$ cat src/rtl/imu_poll_sequencer_if.sv
// rtl/imu_poll_sequencer_if.sv - command/status bundle between the IMU poll sequencer and the I2C master
//
// master modport : sequencer side (drives the command, receives status/read data)
// slave modport  : I2C master side (receives the command, drives status/read data)
//   i2c_start       request a transaction
//   i2c_rw          0 = pointer write, 1 = read
//   i2c_slave_addr  7-bit device address
//   i2c_w_data      byte to write (register pointer)
//   i2c_data_len    number of bytes in the transaction
//   i2c_r_data      byte returned by a read
//   i2c_busy        transaction in progress
//   i2c_ack_error   NACK flag, valid when i2c_done rises
//   i2c_done        transaction complete (level, may stay high)

`timescale 1ns/1ps

interface imu_poll_sequencer_if;
    logic       i2c_start;
    logic       i2c_rw;
    logic [6:0] i2c_slave_addr;
    logic [7:0] i2c_w_data;
    logic [1:0] i2c_data_len;
    logic [7:0] i2c_r_data;
    logic       i2c_busy;
    logic       i2c_ack_error;
    logic       i2c_done;

    modport master (
        output i2c_start, i2c_rw, i2c_slave_addr, i2c_w_data, i2c_data_len,
        input  i2c_r_data, i2c_busy, i2c_ack_error, i2c_done
    );

    modport slave (
        input  i2c_start, i2c_rw, i2c_slave_addr, i2c_w_data, i2c_data_len,
        output i2c_r_data, i2c_busy, i2c_ack_error, i2c_done
    );
endinterface

$ cat src/rtl/imu_poll_sequencer.sv
// rtl/imu_poll_sequencer.sv - periodic 3-axis IMU poller driving a general I2C master
//
// Every POLL_PERIOD cycles (while enabled) reads NUM_BYTES data registers starting at REG_BASE,
// each as a 1-byte pointer write followed by a 1-byte read, and publishes big-endian X/Y/Z samples.
// Optional feature macro: IMU_RETRY_EN (reissue a failing byte from its pointer write up to MAX_RETRY times).
//
// Ports:
//   clk, reset      clock, asynchronous active-high reset
//   enable          polling enable (acted on in IDLE / WAIT_TICK)
//   i2c             command/status bundle to the I2C master (master modport)
//   sample_x/y/z    last complete sample, two's complement
//   sample_valid    one-cycle strobe coincident with a sample update
//   seq_busy        high while a sample sequence is in flight
//   err_count       number of aborted samples, saturating

`timescale 1ns/1ps

module imu_poll_sequencer #(
    parameter logic [6:0] SLAVE_ADDR     = 7'h68,
    parameter logic [7:0] REG_BASE       = 8'h3B,
    parameter int         NUM_BYTES      = 6,
    parameter int         POLL_PERIOD    = 100000,
    parameter int         TIMEOUT_CYCLES = 200000,
    parameter int         MAX_RETRY      = 3
) (
    input  logic                       clk,
    input  logic                       reset,
    input  logic                       enable,
    imu_poll_sequencer_if.master       i2c,
    output logic [15:0]                sample_x,
    output logic [15:0]                sample_y,
    output logic [15:0]                sample_z,
    output logic                       sample_valid,
    output logic                       seq_busy,
    output logic [7:0]                 err_count
);

`ifdef IMU_RETRY_EN
    localparam bit RETRY_EN = 1'b1;
`else
    localparam bit RETRY_EN = 1'b0;
`endif

    localparam int PCNT_W = $clog2(POLL_PERIOD + 1);
    localparam int WD_W   = $clog2(TIMEOUT_CYCLES + 1);
    localparam int RTY_W  = $clog2(MAX_RETRY + 2);
    localparam int IDX_W  = $clog2(NUM_BYTES);

    typedef enum logic [2:0] {
        S_IDLE,
        S_WAIT_TICK,
        S_PTR_REQ,
        S_PTR_WAIT,
        S_RD_REQ,
        S_RD_WAIT,
        S_PUBLISH,
        S_FAIL
    } state_t;

    state_t                         state_q, state_d;
    logic [IDX_W-1:0]               idx_q, idx_d;
    logic [NUM_BYTES-1:0][7:0]      shadow_q, shadow_d;
    logic [15:0]                    sample_x_q, sample_x_d;
    logic [15:0]                    sample_y_q, sample_y_d;
    logic [15:0]                    sample_z_q, sample_z_d;
    logic                           sample_valid_q, sample_valid_d;
    logic [7:0]                     err_q, err_d;
    logic [PCNT_W-1:0]              cnt_q, cnt_d;
    logic [WD_W-1:0]                wd_q, wd_d;
    logic [RTY_W-1:0]               retry_q, retry_d;
    logic [1:0]                     busy_sync_q, busy_sync_d;
    logic [1:0]                     done_sync_q, done_sync_d;
    logic [1:0]                     ack_sync_q, ack_sync_d;
    logic                           done_prev_q, done_prev_d;

    logic busy_s, done_s, ack_s, done_rise;
    logic tick, in_txn, in_req, timeout;
    logic err_evt, wd_restart;

    // Master status crosses in through plain 2-flop synchronisers; done_prev
    // is one more stage so the edge is detected on settled values only.
    always_comb begin
        busy_sync_d = {busy_sync_q[0], i2c.i2c_busy};
        done_sync_d = {done_sync_q[0], i2c.i2c_done};
        ack_sync_d  = {ack_sync_q[0],  i2c.i2c_ack_error};
        done_prev_d = done_sync_q[1];
    end

    assign busy_s    = busy_sync_q[1];
    assign done_s    = done_sync_q[1];
    assign ack_s     = ack_sync_q[1];
    assign done_rise = done_s & ~done_prev_q;

    // Period counter: the roll cycle is the tick; parked at zero while disabled.
    assign tick = enable && (cnt_q == PCNT_W'(POLL_PERIOD - 1));

    always_comb begin
        cnt_d = cnt_q;
        if (!enable) begin
            cnt_d = '0;
        end else if (tick) begin
            cnt_d = '0;
        end else begin
            cnt_d = cnt_q + 1'b1;
        end
    end

    assign in_req  = (state_q == S_PTR_REQ) || (state_q == S_RD_REQ);
    assign in_txn  = in_req || (state_q == S_PTR_WAIT) || (state_q == S_RD_WAIT);
    assign timeout = in_txn && (wd_q == WD_W'(TIMEOUT_CYCLES - 1));

    always_comb begin
        state_d        = state_q;
        idx_d          = idx_q;
        shadow_d       = shadow_q;
        sample_x_d     = sample_x_q;
        sample_y_d     = sample_y_q;
        sample_z_d     = sample_z_q;
        sample_valid_d = 1'b0;
        err_d          = err_q;
        retry_d        = retry_q;
        err_evt        = 1'b0;
        wd_restart     = 1'b0;

        unique case (state_q)
            S_IDLE: begin
                if (enable) begin
                    state_d = S_WAIT_TICK;
                end
            end
            S_WAIT_TICK: begin
                if (!enable) begin
                    state_d = S_IDLE;
                end else if (tick) begin
                    idx_d   = '0;
                    retry_d = '0;
                    state_d = S_PTR_REQ;
                end
            end
            S_PTR_REQ: begin
                if (timeout) begin
                    err_evt = 1'b1;
                end else if (busy_s) begin
                    state_d = S_PTR_WAIT;
                end
            end
            S_PTR_WAIT: begin
                if (done_rise) begin
                    if (ack_s) begin
                        err_evt = 1'b1;
                    end else begin
                        state_d = S_RD_REQ;
                    end
                end else if (timeout) begin
                    err_evt = 1'b1;
                end
            end
            S_RD_REQ: begin
                if (timeout) begin
                    err_evt = 1'b1;
                end else if (busy_s) begin
                    state_d = S_RD_WAIT;
                end
            end
            S_RD_WAIT: begin
                if (done_rise) begin
                    if (ack_s) begin
                        err_evt = 1'b1;
                    end else begin
                        shadow_d[idx_q] = i2c.i2c_r_data;
                        if (idx_q == IDX_W'(NUM_BYTES - 1)) begin
                            state_d = S_PUBLISH;
                        end else begin
                            idx_d   = idx_q + 1'b1;
                            retry_d = '0;
                            state_d = S_PTR_REQ;
                        end
                    end
                end else if (timeout) begin
                    err_evt = 1'b1;
                end
            end
            S_PUBLISH: begin
                sample_x_d     = {shadow_q[0], shadow_q[1]};
                sample_y_d     = {shadow_q[2], shadow_q[3]};
                sample_z_d     = {shadow_q[4], shadow_q[5]};
                sample_valid_d = 1'b1;
                idx_d          = '0;
                retry_d        = '0;
                state_d        = S_WAIT_TICK;
            end
            S_FAIL: begin
                if (err_q != 8'hFF) begin
                    err_d = err_q + 8'd1;
                end
                idx_d   = '0;
                retry_d = '0;
                state_d = S_WAIT_TICK;
            end
            default: begin
                state_d = S_IDLE;
            end
        endcase

        // A failed byte is retried from its pointer write; the retry path may
        // stay in PTR_REQ, so the watchdog is restarted explicitly.
        if (err_evt) begin
            if (RETRY_EN && (retry_q < RTY_W'(MAX_RETRY))) begin
                retry_d    = retry_q + 1'b1;
                wd_restart = 1'b1;
                state_d    = S_PTR_REQ;
            end else begin
                state_d = S_FAIL;
            end
        end

        if (in_txn && (state_d == state_q) && !wd_restart) begin
            wd_d = wd_q + 1'b1;
        end else begin
            wd_d = '0;
        end
    end

    always_ff @(posedge clk or posedge reset) begin
        if (reset) begin
            state_q        <= S_IDLE;
            idx_q          <= '0;
            shadow_q       <= '0;
            sample_x_q     <= '0;
            sample_y_q     <= '0;
            sample_z_q     <= '0;
            sample_valid_q <= 1'b0;
            err_q          <= '0;
            cnt_q          <= '0;
            wd_q           <= '0;
            retry_q        <= '0;
            busy_sync_q    <= '0;
            done_sync_q    <= '0;
            ack_sync_q     <= '0;
            done_prev_q    <= 1'b0;
        end else begin
            state_q        <= state_d;
            idx_q          <= idx_d;
            shadow_q       <= shadow_d;
            sample_x_q     <= sample_x_d;
            sample_y_q     <= sample_y_d;
            sample_z_q     <= sample_z_d;
            sample_valid_q <= sample_valid_d;
            err_q          <= err_d;
            cnt_q          <= cnt_d;
            wd_q           <= wd_d;
            retry_q        <= retry_d;
            busy_sync_q    <= busy_sync_d;
            done_sync_q    <= done_sync_d;
            ack_sync_q     <= ack_sync_d;
            done_prev_q    <= done_prev_d;
        end
    end

    // i2c_start is decoded from registered state so it falls in the very cycle
    // busy is seen, on a watchdog expiry, and asynchronously with reset.
    assign i2c.i2c_start      = in_req && !busy_s && !timeout;
    assign i2c.i2c_rw         = (state_q == S_RD_REQ) || (state_q == S_RD_WAIT);
    assign i2c.i2c_w_data     = REG_BASE + 8'(idx_q);
    assign i2c.i2c_slave_addr = SLAVE_ADDR;
    assign i2c.i2c_data_len   = 2'd1;

    assign sample_x     = sample_x_q;
    assign sample_y     = sample_y_q;
    assign sample_z     = sample_z_q;
    assign sample_valid = sample_valid_q;
    assign seq_busy     = (state_q != S_IDLE) && (state_q != S_WAIT_TICK);
    assign err_count    = err_q;

endmodule

$ cat src/flat_wrapper.sv
// flat-port wrapper written by rule: the top's interface ports become plain ports
module imu_poll_sequencer_flat 
#(
    parameter logic [6:0] SLAVE_ADDR     = 7'h68,
    parameter logic [7:0] REG_BASE       = 8'h3B,
    parameter int         NUM_BYTES      = 6,
    parameter int         POLL_PERIOD    = 100000,
    parameter int         TIMEOUT_CYCLES = 200000,
    parameter int         MAX_RETRY      = 3
)
  (clk, reset, enable, sample_x, sample_y, sample_z, sample_valid, seq_busy, err_count, i2c_i2c_start, i2c_i2c_rw, i2c_i2c_slave_addr, i2c_i2c_w_data, i2c_i2c_data_len, i2c_i2c_r_data, i2c_i2c_busy, i2c_i2c_ack_error, i2c_i2c_done);
  imu_poll_sequencer_if i2c_i ();
  input  logic clk;
  input  logic reset;
  input  logic enable;
  output logic [15:0] sample_x;
  output logic [15:0] sample_y;
  output logic [15:0] sample_z;
  output logic sample_valid;
  output logic seq_busy;
  output logic [7:0] err_count;
  output wire logic [$bits(i2c_i.i2c_start)-1:0] i2c_i2c_start;
  output wire logic [$bits(i2c_i.i2c_rw)-1:0] i2c_i2c_rw;
  output wire logic [$bits(i2c_i.i2c_slave_addr)-1:0] i2c_i2c_slave_addr;
  output wire logic [$bits(i2c_i.i2c_w_data)-1:0] i2c_i2c_w_data;
  output wire logic [$bits(i2c_i.i2c_data_len)-1:0] i2c_i2c_data_len;
  input wire logic [$bits(i2c_i.i2c_r_data)-1:0] i2c_i2c_r_data;
  input wire logic [$bits(i2c_i.i2c_busy)-1:0] i2c_i2c_busy;
  input wire logic [$bits(i2c_i.i2c_ack_error)-1:0] i2c_i2c_ack_error;
  input wire logic [$bits(i2c_i.i2c_done)-1:0] i2c_i2c_done;
  assign i2c_i2c_start = i2c_i.i2c_start;
  assign i2c_i2c_rw = i2c_i.i2c_rw;
  assign i2c_i2c_slave_addr = i2c_i.i2c_slave_addr;
  assign i2c_i2c_w_data = i2c_i.i2c_w_data;
  assign i2c_i2c_data_len = i2c_i.i2c_data_len;
  assign i2c_i.i2c_r_data = i2c_i2c_r_data;
  assign i2c_i.i2c_busy = i2c_i2c_busy;
  assign i2c_i.i2c_ack_error = i2c_i2c_ack_error;
  assign i2c_i.i2c_done = i2c_i2c_done;
  imu_poll_sequencer #(.SLAVE_ADDR(SLAVE_ADDR), .REG_BASE(REG_BASE), .NUM_BYTES(NUM_BYTES), .POLL_PERIOD(POLL_PERIOD), .TIMEOUT_CYCLES(TIMEOUT_CYCLES), .MAX_RETRY(MAX_RETRY)) u_core (.clk(clk), .reset(reset), .enable(enable), .i2c(i2c_i), .sample_x(sample_x), .sample_y(sample_y), .sample_z(sample_z), .sample_valid(sample_valid), .seq_busy(seq_busy), .err_count(err_count));
endmodule
$ cat config.mk
export PLATFORM = ihp-sg13g2
export DESIGN_NAME = imu_poll_sequencer_flat
export DESIGN_NICKNAME = d
export VERILOG_FILES = /design/src/rtl/imu_poll_sequencer_if.sv /design/src/rtl/imu_poll_sequencer.sv /design/src/flat_wrapper.sv
export SDC_FILE = /design/constraint.sdc
export NUM_CORES = 1
export LEC_CHECK = 0
export ABC_AREA = 1
export BUFFER_PORTS_ARGS = -buffer_cell sg13g2_buf_2
export CAP_MARGIN = 20
export CORE_UTILIZATION = 30
export CTS_BUF_LIST = sg13g2_buf_16
export CTS_CLUSTER_SIZE = 5
export DETAILED_ROUTE_END_ITERATION = 10
export HOLD_SLACK_MARGIN = 0.12
export PLACE_DENSITY_LB_ADDON = 0.25
export SLEW_MARGIN = 0
export SYNTH_ARGS = -nofsm -noshare
export SYNTH_HDL_FRONTEND = slang
export SYNTH_SLANG_ARGS = --single-unit
$ cat constraint.sdc
create_clock -name clk -period 4 [get_ports clk]
set_input_delay 0.2 -clock clk [delete_from_list [all_inputs] [get_ports clk]]
set_output_delay 0.2 -clock clk [all_outputs]
set_load 0.005 [all_outputs]
==> results.md, run 1 <==
- Setup violations, final: 0
- Clock power frac: 0.422
- CP max stage delay: 0.35 ns
- Sequential power share: 0.459
- Ranking of synthesized cells by area: dfrbpq_1 (65%), mux2_1 (7.5%), nand2_1 (5.1%)
- Max clock buf depth: 3
- Type of origin of the critical path: input pin
- Grt ovf: 0
- Logic pwr share: 0.119
- Arr. time, crit path: 1.91 ns
- Pin count of the biggest net entering global routing: 17
- CTS root buffer: buf_16
- Share of cells above drive strength 1: 0.1846
- Syn_area_per_cell: 19.50 sq um
- Final Util: 0.3912
- Ys flop type: dfrbpq_1
- CP max-delay cell: dlygate4sd3_1
- Die area: 0.05358 sq mm
- Routability cong.: 0.5071
- CTS tree: done
- Initial Util: 0.3068
- Tap cell count: 0
- Post-synthesis sequential area ratio: 0.6472
- Cts bufs inserted: 49
- R2R Setup Slk: 2.22 ns
- Type of destination of the critical path: flip-flop
- Switching portion of total power: 0.1912
- Io pins: 91
- Max VDD drop: 6733 uV
- Number of distinct library cells after synthesis: 27
- Drt pass-1 iters: 4
- N_diodes: 0
- Clock Latency Late Sink: 0.29 ns
- Max-fanout violation count: 1
- Worst Path Max Fanout: 8
- Synth Instances: 594
- First-pass GRT wire length: 32620 um
- Nets: 762
- Syn Std Cell Area: 0.01158 sq mm
- Power Dens Cells: 384.1 mW/mm^2
- Vias: 4511
- Most frequent cell after synthesis: dfrbpq_1
- RR Endpoint: u_core.wd_q[12]
- Post-Route WL: 20760 um
- DP HPWL: 15610 um
- Die Wd: 231.5 um
- CORE AREA: 0.03775 sq mm
- Critical Path RT: 4.11 ns
- Die height: 231.5 um
- Reg2Reg Depth: 10
- Fin crit share: 0.4488
- Final min period: 1.795 ns
- Htree depth: 5
- Final hold violation count: 0
- Pins Over Slew Limit: 0
- PortBufs: 80
- Clock-pin slew on the worst setup and hold paths: 0.02 ns
- Yosys top cell by area: dfrbpq_1
- Synth warn: 1
- #FFs+latches synth: 153
- Setup CP Type: in -> reg
- Sum of negative setup slack: 0 ns
- Max Cap Violations: 0
- Final std cells w/o fill: 753
- Worst r2r src: u_core.state_q[2]
- Net switching power figure: 1.085 mW
- Leading post-synthesis cells by instance count: dfrbpq_1 (153), nand2_1 (82), nor2_1 (58)
- Wire per inst: 27.58 um
- Fillers: 2275
- Remaining DRCs: 0
- Initial antenna violation count: 0
- DRC violation total after the first TritonRoute iteration: 192
- Fmax: 557.1 MHz
- Status: finished with violations
- Crit path from: enable
- Final Hold Slack: 0.1896 ns
- Antenna-violating nets left: 0
- Clk sinks: 153
- Crit-path cells: dlygate4sd3_1 -> buf_2 -> nand4_1 -> nor3_1 -> nand2_1 -> o21ai_1 -> nand3_1 -> xnor2_1 -> buf_1 -> nor4_1
- Post-Route Skew: 0.01860 ns
- Int Power: 4.587 mW
- Failing checks: max-fanout violations
- Worst Max-Slew Pin Slew: 0.3425 ns
- Number of global-route vias before repair: 4885
- Leakage: 1552 nW
- Cell count after placement: 693
- Crit path to: u_core.wd_q[12]
- Top cell type's share of synthesized area: 0.6472
- FP Rows: 51
- Slew headroom: 0.8634
- Tot Pwr: 5.674 mW
- Layout area overhead: 27.54%
- Min-Delay Path Class: reg -> reg
- RSZ-0062 raised after global routing: false
- Vias per cell: 5.991
- GRT Util Overall: 0.05199
-- worst min-delay path by stage --
stage / startpoint / endpoint / slack, ns / cells after the start
after global routing: u_core.done_sync_q[0] / u_core.done_sync_q[1] / 0.19 / 0
after detailed placement: u_core.done_sync_q[0] / u_core.done_sync_q[1] / 0.18 / 0
after floorplan: u_core.ack_sync_q[0] / u_core.ack_sync_q[1] / 0.18 / 0
after CTS: u_core.done_sync_q[0] / u_core.done_sync_q[1] / 0.19 / 0
after global placement: u_core.busy_sync_q[0] / u_core.busy_sync_q[1] / 0.19 / 0
final: u_core.done_sync_q[0] / u_core.done_sync_q[1] / 0.19 / 0
-- layer usage --
metal,routed length [um],up-vias,track usage
Metal4,166,0,0
Metal3,9790,39,0.08904
Metal5,0,-,0
Metal1,-,2381,-
Metal2,10810,2091,0.1220
-- logic make-up after synthesis --
group,Yosys count,synth area share
AND/OR/NAND/NOR,224,0.1631
flip-flops,153,0.6472
buffers and inverters,90,0.04778
AO/OA/AOI/OAI,68,0.05421
multiplexers,48,0.07520
XOR/XNOR,9,0.01128
other,2,0.001253
-- power groups by stage --
stage | registers, mW | clock network (mW) | logic (mW)
after floorplan | 2.60 | 0 | 0.369
after global placement | 2.62 | 0 | 0.686
after detailed placement | 2.62 | 0 | 0.693
after CTS | 2.61 | 2.41 | 0.697
after global routing | 2.64 | 2.49 | 0.759
final | 2.60 | 2.39 | 0.677
-- state kept, by name, indices dropped and copies added, names as in the netlist, 3 cells and up --
signal,flops
u_core.wd_q,18
u_core.state_q,3
u_core.sample_x,16
u_core.err_count,8
u_core.cnt_q,17
u_core.idx_q,3
u_core.sample_y,16
u_core.sample_z,16
u_core.shadow_q,48
-- layout by cell type, fill, tap and decap left out --
cell and instances:
o21ai_1 57, nand2b_1 7, nor2_1 58, dfrbpq_1 153, xnor2_1 6, nor3_2 6, xor2_1 3, buf_16 49
tiehi 4, nor2b_1 6, nor3_1 16, nor2b_2 1, nand2_1 82, inv_1 63, tielo 6, a221oi_1 2
nand2b_2 1, mux2_1 48, nand3_1 14, buf_1 44, and3_1 1, dlygate4sd3_1 4, a21oi_1 9, and2_1 3
nor4_1 15, nand2_2 1, buf_2 81, nand3b_1 1, nand4_1 12
-- per-stage QoR --
step | setup slack (ns) | area, sq um
3_3_place_gp | 2.268 | 12450
4_1_cts | 2.223 | 14770
3_5_place_dp | 2.238 | 12450
5_1_grt | 1.917 | 14770
6_report | 2.205 | 14770
2_1_floorplan | 0.9859 | 11640
-- worst max-delay path, delay by kind of cell --
family / cells / cell delay [ns]
AOI/OAI and AO/OA: 1 / 0.12
xor gates and xnor gates: 1 / 0.22
buffers and inverters: 3 / 0.67
and+or+nand+nor: 5 / 0.70
-- repair_timing --
item | in CTS | in global routing
hold buffers | 4 | 0
gates resized for setup | 0 | 0
setup buffers | 0 | 0
endpoints found under the hold margin | 4 | 0
-- cell type report --
class | instances | area (sq um) | area share
flip-flops and latches | 153 | 7495 | 0.5074
multi-input cells | 349 | 3518 | 0.2382
clock inverters | 7 | 38.10 | 0.002580
inverters | 56 | 304.8 | 0.02064
tie cells | 10 | 72.58 | 0.004913
clock buffers | 49 | 2223 | 0.1505
repair buffers | 129 | 1119 | 0.07579
No activity file was read; power rests on OpenSTA's default activity.
==> run 2, diff against run 1 <==
--- a/config.mk
+++ b/config.mk
@@ -5,7 +5,7 @@
 export SDC_FILE = /design/constraint.sdc
 export NUM_CORES = 1
 export LEC_CHECK = 0
-export ABC_AREA = 1
+export ABC_AREA = 0
 export BUFFER_PORTS_ARGS = -buffer_cell sg13g2_buf_2
 export CAP_MARGIN = 20
 export CORE_UTILIZATION = 30
==> constraint.sdc (replaced) <==
create_clock -name clk -period 1.67 [get_ports clk]
set_input_delay 0.0835 -clock clk [delete_from_list [all_inputs] [get_ports clk]]
set_output_delay 0.0835 -clock clk [all_outputs]
set_load 0.005 [all_outputs]
==> run 2 against run 1 <==
Net effect: the flow still finishes with violations (max-fanout violations); hold slack gained 0.00096 ns; setup slack lost 1.9 ns; synthesized cell count shrank 13%; core utilization shrank 0.56 points; via count shrank 10%; sequential share of layout area shrank 1.3 points; cell count shrank 9.4%; flip-flop and latch count is the same; design area grew 2.7%.
==> results.md, run 2 <==
- Status: finished with violations (unchanged)
- Failing checks: max-fanout violations (unchanged)
- Max VDD drop: 10970 uV (was 6733 uV)
- Max-fanout violation count: 1 (unchanged)
- DP HPWL: 15340 um (was 15610 um)
- Cell count after placement: 614 (was 693)
- Die height: 235.5 um (was 231.5 um)
- Htree depth: 5 (unchanged)
- Final Util: 0.3857 (was 0.3912)
- Max clock buf depth: 3 (unchanged)
- Initial antenna violation count: 0 (unchanged)
- Yosys top cell by area: dfrbpq_1 (unchanged)
- Slew headroom: 0.8441 (was 0.8634)
- Fillers: 2362 (was 2275)
- RSZ-0062 raised after global routing: false (unchanged)
- CORE AREA: 0.03934 sq mm (was 0.03775 sq mm)
- Regs by FF count: u_core.shadow_q: 48 flops, u_core.wd_q: 18 flops, u_core.cnt_q: 17 flops (unchanged)
- DP Area: 0.01272 sq mm (was 0.01245 sq mm)
- Largest Register: u_core.shadow_q (unchanged)
- Number of global-route vias before repair: 4543 (was 4885)
- Net switching power figure: 1.992 mW (was 1.085 mW)
- CTS root buffer: buf_16 (unchanged)
- Cts bufs inserted: 49 (unchanged)
- Min-Delay Path Class: reg -> reg (unchanged)
- Synth warn: 1 (unchanged)
- Area of the multi-input gates: 0.003961 sq mm (was 0.003518 sq mm)
- Vias per cell: 5.946 (was 5.991)
- Sequential power share: 0.464 (was 0.459)
- Clock-pin slew on the worst setup and hold paths: 0.02 ns (about the same)
- Max reg flops: 48 (unchanged)
- Die area: 0.05545 sq mm (was 0.05358 sq mm)
- Setup CP Type: reg -> reg (was in -> reg)
- Ys flop type: dfrbpq_1 (unchanged)
- Share of cells above drive strength 1: 0.2361 (was 0.1846)
- Routability cong.: 0.4645 (was 0.5071)
- Leading post-synthesis cells by instance count: dfrbpq_1 (153), mux2_1 (97), nor2_1 (34) (was dfrbpq_1 (153), nand2_1 (82), nor2_1 (58))
- Worst Max-Slew Pin Slew: 0.3909 ns (was 0.3425 ns)
- Antenna-violating nets left: 0 (unchanged)
- Final Hold Slack: 0.1906 ns (was 0.1896 ns)
- Logic pwr share: 0.060 (was 0.119)
- Post-cts resize count: 0 (unchanged)
- Setup violations, final: 0 (unchanged)
- Arr. time, crit path: 1.52 ns (was 1.91 ns)
- Pins Over Slew Limit: 0 (unchanged)
- Die Wd: 235.5 um (was 231.5 um)
- Number of distinct library cells after synthesis: 37 (was 27)
- Io pins: 91 (unchanged)
- Power Dens Cells: 794.4 mW/mm^2 (was 384.1 mW/mm^2)
- Int Power: 10.06 mW (was 4.587 mW)
- Post-Route WL: 20520 um (was 20760 um)
- Drt pass-1 iters: 4 (unchanged)
- Commonest non-fill, non-tap cell in the layout: dfrbpq_1 (unchanged)
- Pre-CTS setup slack: 0.2944 ns (was 2.238 ns)
- FP Rows: 52 (was 51)
- Max Cap Violations: 0 (unchanged)
- Synth Instances: 517 (was 594)
- Ranking of synthesized cells by area: dfrbpq_1 (62%), mux2_1 (15%), xnor2_1 (3.0%) (was dfrbpq_1 (65%), mux2_1 (7.5%), nand2_1 (5.1%))
- Fin crit share: 0.8146
- Nets: 691 (was 762)
- Remaining DRCs: 0 (unchanged)
- Sum of negative setup slack: 0 ns (unchanged)
- Top cell type's share of synthesized area: 0.6217 (was 0.6472)
- Final std cells w/o fill: 682 (was 753)
- Tot Pwr: 12.05 mW (was 5.674 mW)
- PortBufs: 80 (unchanged)
- Clock Latency Late Sink: 0.30 ns (was 0.29 ns)
- DRC violation total after the first TritonRoute iteration: 156 (was 192)
- Wire per inst: 30.09 um (was 27.58 um)
- Fmax: 735.1 MHz
- N_diodes: 0 (unchanged)
- Initial Util: 0.3064 (was 0.3068)
- Type of destination of the critical path: flip-flop (unchanged)
- Final min period: 1.360 ns
- Layout area overhead: 25.85% (was 27.54%)
- CTS tree: done (unchanged)
- Leakage: 1638 nW (was 1552 nW)
- Pin count of the biggest net entering global routing: 17 (unchanged)
- Post-synthesis sequential area ratio: 0.6217 (was 0.6472)
- Post-layout instance area: 0.01517 sq mm (was 0.01477 sq mm)
- Most frequent cell after synthesis: dfrbpq_1 (unchanged)
- Type of origin of the critical path: flip-flop (was input pin)
- Tap cell count: 0 (unchanged)
- Clock power frac: 0.476 (was 0.422)
- Switching portion of total power: 0.1653 (was 0.1912)
- Syn_area_per_cell: 23.32 sq um (was 19.50 sq um)
- Most frequent cells in the layout: dfrbpq_1 (153), mux2_1 (97), buf_2 (88) (was dfrbpq_1 (153), nand2_1 (82), buf_2 (81))
- Worst Path Max Fanout: 8 (unchanged)
- Post-Route Skew: 0.01912 ns (was 0.01860 ns)
- FF+latch area: 0.007495 sq mm (unchanged)
- Metal4 wire len: 79 um (was 166 um)
- #FFs+latches synth: 153 (unchanged)
- Grt ovf: 0 (unchanged)
- WL Metal2: 10830 um (was 10810 um)
- Vias: 4055 (was 4511)
- Final setup margin: 0.3096 ns (was 2.205 ns)
- Final hold violation count: 0 (unchanged)
- Clk sinks: 153 (unchanged)
- Syn Std Cell Area: 0.01206 sq mm (was 0.01158 sq mm)
- GRT Util Overall: 0.05004 (was 0.05199)
- First-pass GRT wire length: 31720 um (was 32620 um)
- Critical Path RT: 1.83 ns (was 4.11 ns)
- Setup repair bufs after CTS: 0 (unchanged)
- Metal3 Wirelength: 9607 um (was 9790 um)
## run 2: changes by cell type after synthesis, sizes merged, moves of 8 or more
cell	before	now
inv	56	18
nor4	15	7
nor2	58	48
nor3	22	5
o21ai	57	10
nand2	83	23
xnor2	6	25
xor2	3	15
mux2	48	97
## run 2: final timing paths
path / from / end / slack (ns) / cells after the start
min in group asynchronous: reset / u_core.shadow_q[47] / 0.20 / 3
max in group asynchronous: reset / u_core.cnt_q[5] / 1.09 / 4
setup / recovery: u_core.wd_q[8] / u_core.wd_q[1] / 0.31 / 6
hold reg to reg: u_core.ack_sync_q[0] / u_core.ack_sync_q[1] / 0.19 / 0
hold / removal: u_core.ack_sync_q[0] / u_core.ack_sync_q[1] / 0.19 / 0
setup reg to reg: u_core.wd_q[8] / u_core.wd_q[1] / 0.31 / 6
## run 2: what timing repair did
item / CTS / global route
hold buffers: 12 / 0
hold endpoints to repair: 60 / 0
setup endpoints to repair: 0 / 0
## run 2: per-layer routing
metal	track usage	vias up	part of all wire
Metal5	0	-	0
Metal4	0	0	0.0038
Metal3	0.08498	12	0.47
Metal2	0.1181	1860	0.53
Metal1	-	2183	-
## run 2: cells by family (layout without fill, tap and decap cells)
| logic type | count (synthesis) | in the layout | synth area share |
|---|---|---|---|
| other cells | 2 | 10 | 0.001204 |
| buf+inv | 57 | 214 | 0.04861 |
| compound gates | 22 | 22 | 0.01820 |
| xor+xnor | 40 | 40 | 0.04816 |
| flops | 153 | 153 | 0.6217 |
| mux | 97 | 97 | 0.1460 |
| simple gates | 146 | 146 | 0.1162 |
## run 2: critical path: stages, from the launching register on
cell and delay, ns:
dfrbpq_1 0.25, and4_1 0.19, nand4_1 0.19, nor2_2 0.12
or3_1 0.24, buf_2 0.18, nor2_1 0.06
## run 2: area by class of cell
type                       instances  area share
inverter                          18    0.006577
multi-input combinational        305      0.2610
tie                               10    0.004783
clock buffer                      49      0.1465
timing repair buffer             140     0.08466
clock inverter                     7    0.002511
sequential                       153      0.4940
## run 2: power by group through the flow
| stage | combinational [mW] | sequential [mW] | clock (mW) |
|---|---|---|---|
| 2_1_floorplan | 0.471 | 5.55 | 0 |
| 5_1_grt | 0.816 | 5.64 | 5.97 |
| 4_1_cts | 0.749 | 5.60 | 5.80 |
| 3_5_place_dp | 0.728 | 5.63 | 0 |
| 6_report | 0.726 | 5.59 | 5.74 |
| 3_3_place_gp | 0.726 | 5.62 | 0 |
==> run 3, diff against run 2 <==
--- a/config.mk
+++ b/config.mk
@@ -5,7 +5,7 @@
 export SDC_FILE = /design/constraint.sdc
 export NUM_CORES = 1
 export LEC_CHECK = 0
-export ABC_AREA = 0
+export ABC_AREA = 1
 export BUFFER_PORTS_ARGS = -buffer_cell sg13g2_buf_2
 export CAP_MARGIN = 20
 export CORE_UTILIZATION = 30
==> constraint.sdc (replaced) <==
create_clock -name clk -period 1.2 [get_ports clk]
set_input_delay 0.06 -clock clk [delete_from_list [all_inputs] [get_ports clk]]
set_output_delay 0.06 -clock clk [all_outputs]
set_load 0.005 [all_outputs]
==> run 3 against run 2 <==
Net effect: the flow finishes with violations (max-fanout violations, negative setup slack); wire length is 18% higher; first-iteration DRC count is 64% higher; hold slack worse by 0.030 ns; flip-flop and latch count stayed put; critical endpoint is now u_core.wd_q[16]; clock skew is 0.0055 ns higher; combinational power grew to 4.6 times the previous value; sequential power is 55% higher; critical path type unchanged; largest cell class unchanged; global-route usage is 0.82 points higher; highest routed layer unchanged; count of clock-buffer cells in the layout stayed put; largest power group is now sequential cells; clock power is 40% higher.
==> results.md, run 3 (synthesis gave the netlist of run 1 again) <==
- Metal4 wire len: 75 um (was 79 um)
- Clock Latency Late Sink: 0.30 ns (about the same)
- Initial Util: 0.3068 (was 0.3064)
- Hold Path Sink: u_core.state_q[0] (was u_core.ack_sync_q[1])
- Max Cap Violations: 0 (unchanged)
- Worst Path Max Fanout: 4 (was 8)
- PortBufs: 80 (unchanged)
- Type of destination of the critical path: flip-flop (unchanged)
- Logic pwr share: 0.168 (was 0.060)
- Layout area overhead: 50.31% (was 25.85%)
- CORE AREA: 0.03775 sq mm (was 0.03934 sq mm)
- R2R Setup Slk: -0.30 ns (was 0.31 ns)
- FP Rows: 51 (was 52)
- Routability cong.: 0.5017 (was 0.4645)
- Grt ovf: 0 (unchanged)
- Failing checks: max-fanout violations, negative setup slack (was max-fanout violations)
- Drt pass-1 iters: 4 (unchanged)
- Pin count of the biggest net entering global routing: 17 (unchanged)
- Area of the multi-input gates: 0.003948 sq mm (was 0.003961 sq mm)
- Max VDD drop: 27680 uV (was 10970 uV)
- Post-Route Skew: 0.02460 ns (was 0.01912 ns)
- N_diodes: 0 (unchanged)
- Worst Max-Slew Pin Slew: 0.2515 ns (was 0.3909 ns)
- Initial antenna violation count: 0 (unchanged)
- Slew headroom: 0.8997 (was 0.8441)
- FF+latch area: 0.007512 sq mm (was 0.007495 sq mm)
- Int Power: 16.02 mW (was 10.06 mW)
- Remaining DRCs: 0 (unchanged)
- Final std cells w/o fill: 933 (was 682)
- WHS Path Cells: 6 (was 0)
- Nets: 940 (was 691)
- Min-Delay Path Class: in -> reg (was reg -> reg)
- CP Buf/Inv Count: 4 (was 1)
- Final hold violation count: 0 (unchanged)
- RR Endpoint: u_core.wd_q[16] (was u_core.wd_q[1])
- RSZ-0062 raised after global routing: true (was false)
- Arr. time, crit path: 1.68 ns (was 1.52 ns)
- Regs by FF count: u_core.shadow_q: 48 flops, u_core.wd_q: 18 flops, u_core.cnt_q: 17 flops (unchanged)
- Wire per inst: 25.87 um (was 30.09 um)
- First-pass GRT wire length: 36080 um (was 31720 um)
- Vias: 5104 (was 4055)
- WL Metal2: 13400 um (was 10830 um)
- Post-Route WL: 24130 um (was 20520 um)
- Crit-path cells: nand2_2 -> nor3_2 -> buf_2 -> nand4_1 -> nor3_2 -> nand4_1 -> buf_2 -> nor3_2 -> nand3_1 -> buf_1 -> buf_1 -> nor2b_1 (was and4_1 -> nand4_1 -> nor2_2 -> or3_1 -> buf_2 -> nor2_1)
- CTS tree: done (unchanged)
- Metal3 Wirelength: 10650 um (was 9607 um)
- Commonest non-fill, non-tap cell in the layout: dfrbpq_1 (unchanged)
- Crit-path leading delay family: simple AND/OR/NAND/NOR gates (unchanged)
- Fin crit share: 1.249 (was 0.8146)
- CP max-delay cell: dfrbpq_2 (was dfrbpq_1)
- Share of cells above drive strength 1: 0.3269 (was 0.2361)
- Fmax: 667.4 MHz (was 735.1 MHz)
- Critical Path RT: 1.39 ns (was 1.83 ns)
- Die height: 231.5 um (was 235.5 um)
- Pre-CTS setup slack: -0.3263 ns (was 0.2944 ns)
- Fillers: 2150 (was 2362)
- Pins Over Slew Limit: 0 (unchanged)
- Status: finished with violations (unchanged)
- Net switching power figure: 4.020 mW (was 1.992 mW)
- DP HPWL: 17180 um (was 15340 um)
- Number of global-route vias before repair: 5302 (was 4543)
- Die Wd: 231.5 um (was 235.5 um)
- Clk sinks: 153 (unchanged)
- Type of origin of the critical path: flip-flop (unchanged)
- Setup violations, final: 56 (was 0)
- Most frequent CP cell: nor3_2
- Power Dens Cells: 1152 mW/mm^2 (was 794.4 mW/mm^2)
- Tap cell count: 0 (unchanged)
- Max layer used: Metal4 (unchanged)
- Cell count after placement: 824 (was 614)
- Max reg flops: 48 (unchanged)
- Vias per cell: 5.471 (was 5.946)
- Reg2Reg Depth: 12 (was 6)
- Largest Register: u_core.shadow_q (unchanged)
- Leakage: 1432 nW (was 1638 nW)
- Sequential power share: 0.432 (was 0.464)
- Final setup margin: -0.2983 ns (was 0.3096 ns)
- DRC violation total after the first TritonRoute iteration: 256 (was 156)
- Most frequent cells in the layout: dfrbpq_1 (144), buf_1 (142), buf_2 (103) (was dfrbpq_1 (153), mux2_1 (97), buf_2 (88))
- Antenna-violating nets left: 0 (unchanged)
- Max clock buf depth: 3 (unchanged)
- Cts bufs inserted: 49 (unchanged)
- Final min period: 1.498 ns (was 1.360 ns)
- Setup CP Type: reg -> reg (unchanged)
- Worst r2r src: u_core.wd_q[0] (was u_core.wd_q[8])
- Io pins: 91 (unchanged)
- CP max stage delay: 0.18 ns (was 0.25 ns)
- CTS root buffer: buf_16 (unchanged)
- Clock power frac: 0.400 (was 0.476)
- Switching portion of total power: 0.2005 (was 0.1653)
- Htree depth: 5 (unchanged)
- Clock-pin slew on the worst setup and hold paths: 0.02 ns (about the same)
- GRT Util Overall: 0.05828 (was 0.05004)
- Max-fanout violation count: 1 (unchanged)
- Die area: 0.05358 sq mm (was 0.05545 sq mm)
- Hold_sp: enable (was u_core.ack_sync_q[0])
-- run 3: cell types whose count changed in the layout (fill, tap and decap cells not counted), moves of 13 or more --
cell | before | now
buf_1 | 40 | 142
mux2_1 | 97 | 48
o21ai_1 | 10 | 57
buf_8 | 0 | 35
nand2_2 | 0 | 34
inv_1 | 24 | 55
nand2_1 | 23 | 49
xnor2_1 | 25 | 6
buf_2 | 88 | 103
nor4_2 | 2 | 15
-- run 3: worst register-to-register path, delay by kind of cell (launching register included) --
| family | cells | stage delay (ns) |
|---|---|---|
| buffers and inverters | 4 | 0.37 |
| and+or+nand+nor | 8 | 0.86 |
| DFF | 1 | 0.18 |
-- run 3: area by class of cell --
class                           count  share of cell area
Tie cell                           10            0.004169
Clock buffer                       49              0.1277
Sequential cell                   153              0.4315
Inverter                           56             0.01897
Multi-Input combinational cell    349              0.2268
Clock inverter                      9            0.002814
Timing Repair Buffer              307              0.1880
-- run 3: routing by layer --
metal | track usage | vias to the layer above
Metal1 | - | 2765
Metal2 | 0.1409 | 2312
Metal3 | 0.09661 | 27
Metal4 | 0 | 0
Metal5 | 0 | -
-- run 3: power by group through the flow --
| stage | Combinational (mW) | Sequential (mW) | Clock (mW) |
|---|---|---|---|
| floorplan | 1.38 | 8.61 | 0 |
| global placement | 2.69 | 8.67 | 0 |
| detailed placement | 2.73 | 8.70 | 0 |
| CTS | 3.04 | 8.67 | 8.10 |
| global route | 3.68 | 8.78 | 8.38 |
| finish | 3.37 | 8.66 | 8.01 |
-- run 3: worst max-delay path by stage --
| stage | startpoint | end | depth (start not counted) |
|---|---|---|---|
| 4_1_cts | u_core.wd_q[0] | u_core.wd_q[17] | 11 |
| 2_1_floorplan | u_core.cnt_q[1] | u_core.cnt_q[16] | 9 |
| 3_3_place_gp | u_core.wd_q[1] | u_core.wd_q[17] | 10 |
| 5_1_grt | u_core.cnt_q[13] | u_core.wd_q[17] | 11 |
| 6_report | u_core.wd_q[0] | u_core.wd_q[16] | 12 |
| 3_5_place_dp | u_core.wd_q[1] | u_core.wd_q[17] | 10 |
-- run 3: repair_timing --
| item | in CTS | in global routing |
|---|---|---|
| gates cloned | 0 | 0 |
| endpoints found under the setup margin | 77 | 92 |
| pin swaps | 13 | 27 |
| hold buffers | 12 | 4 |
| resized for setup | 47 | 100 |
| setup buffers | 19 | 23 |
| hold endpoints to repair | 31 | 7 |
-- run 3: metrics by stage --
stage                     total power [mW]  utilization  cell area (sq um)  setup TNS, ns  hold slack, ns
after floorplan                      9.986            -              11800         -3.510         0.09223
after global placement               11.36       0.3653              13790         -6.026          0.1509
after detailed placement             11.43       0.3653              13790         -10.54          0.1512
after CTS                            19.81       0.4397              16600         -5.261          0.1224
after global routing                 20.83       0.4611              17410         -16.48          0.1007
final                                20.05       0.4611              17410         -6.608          0.1603
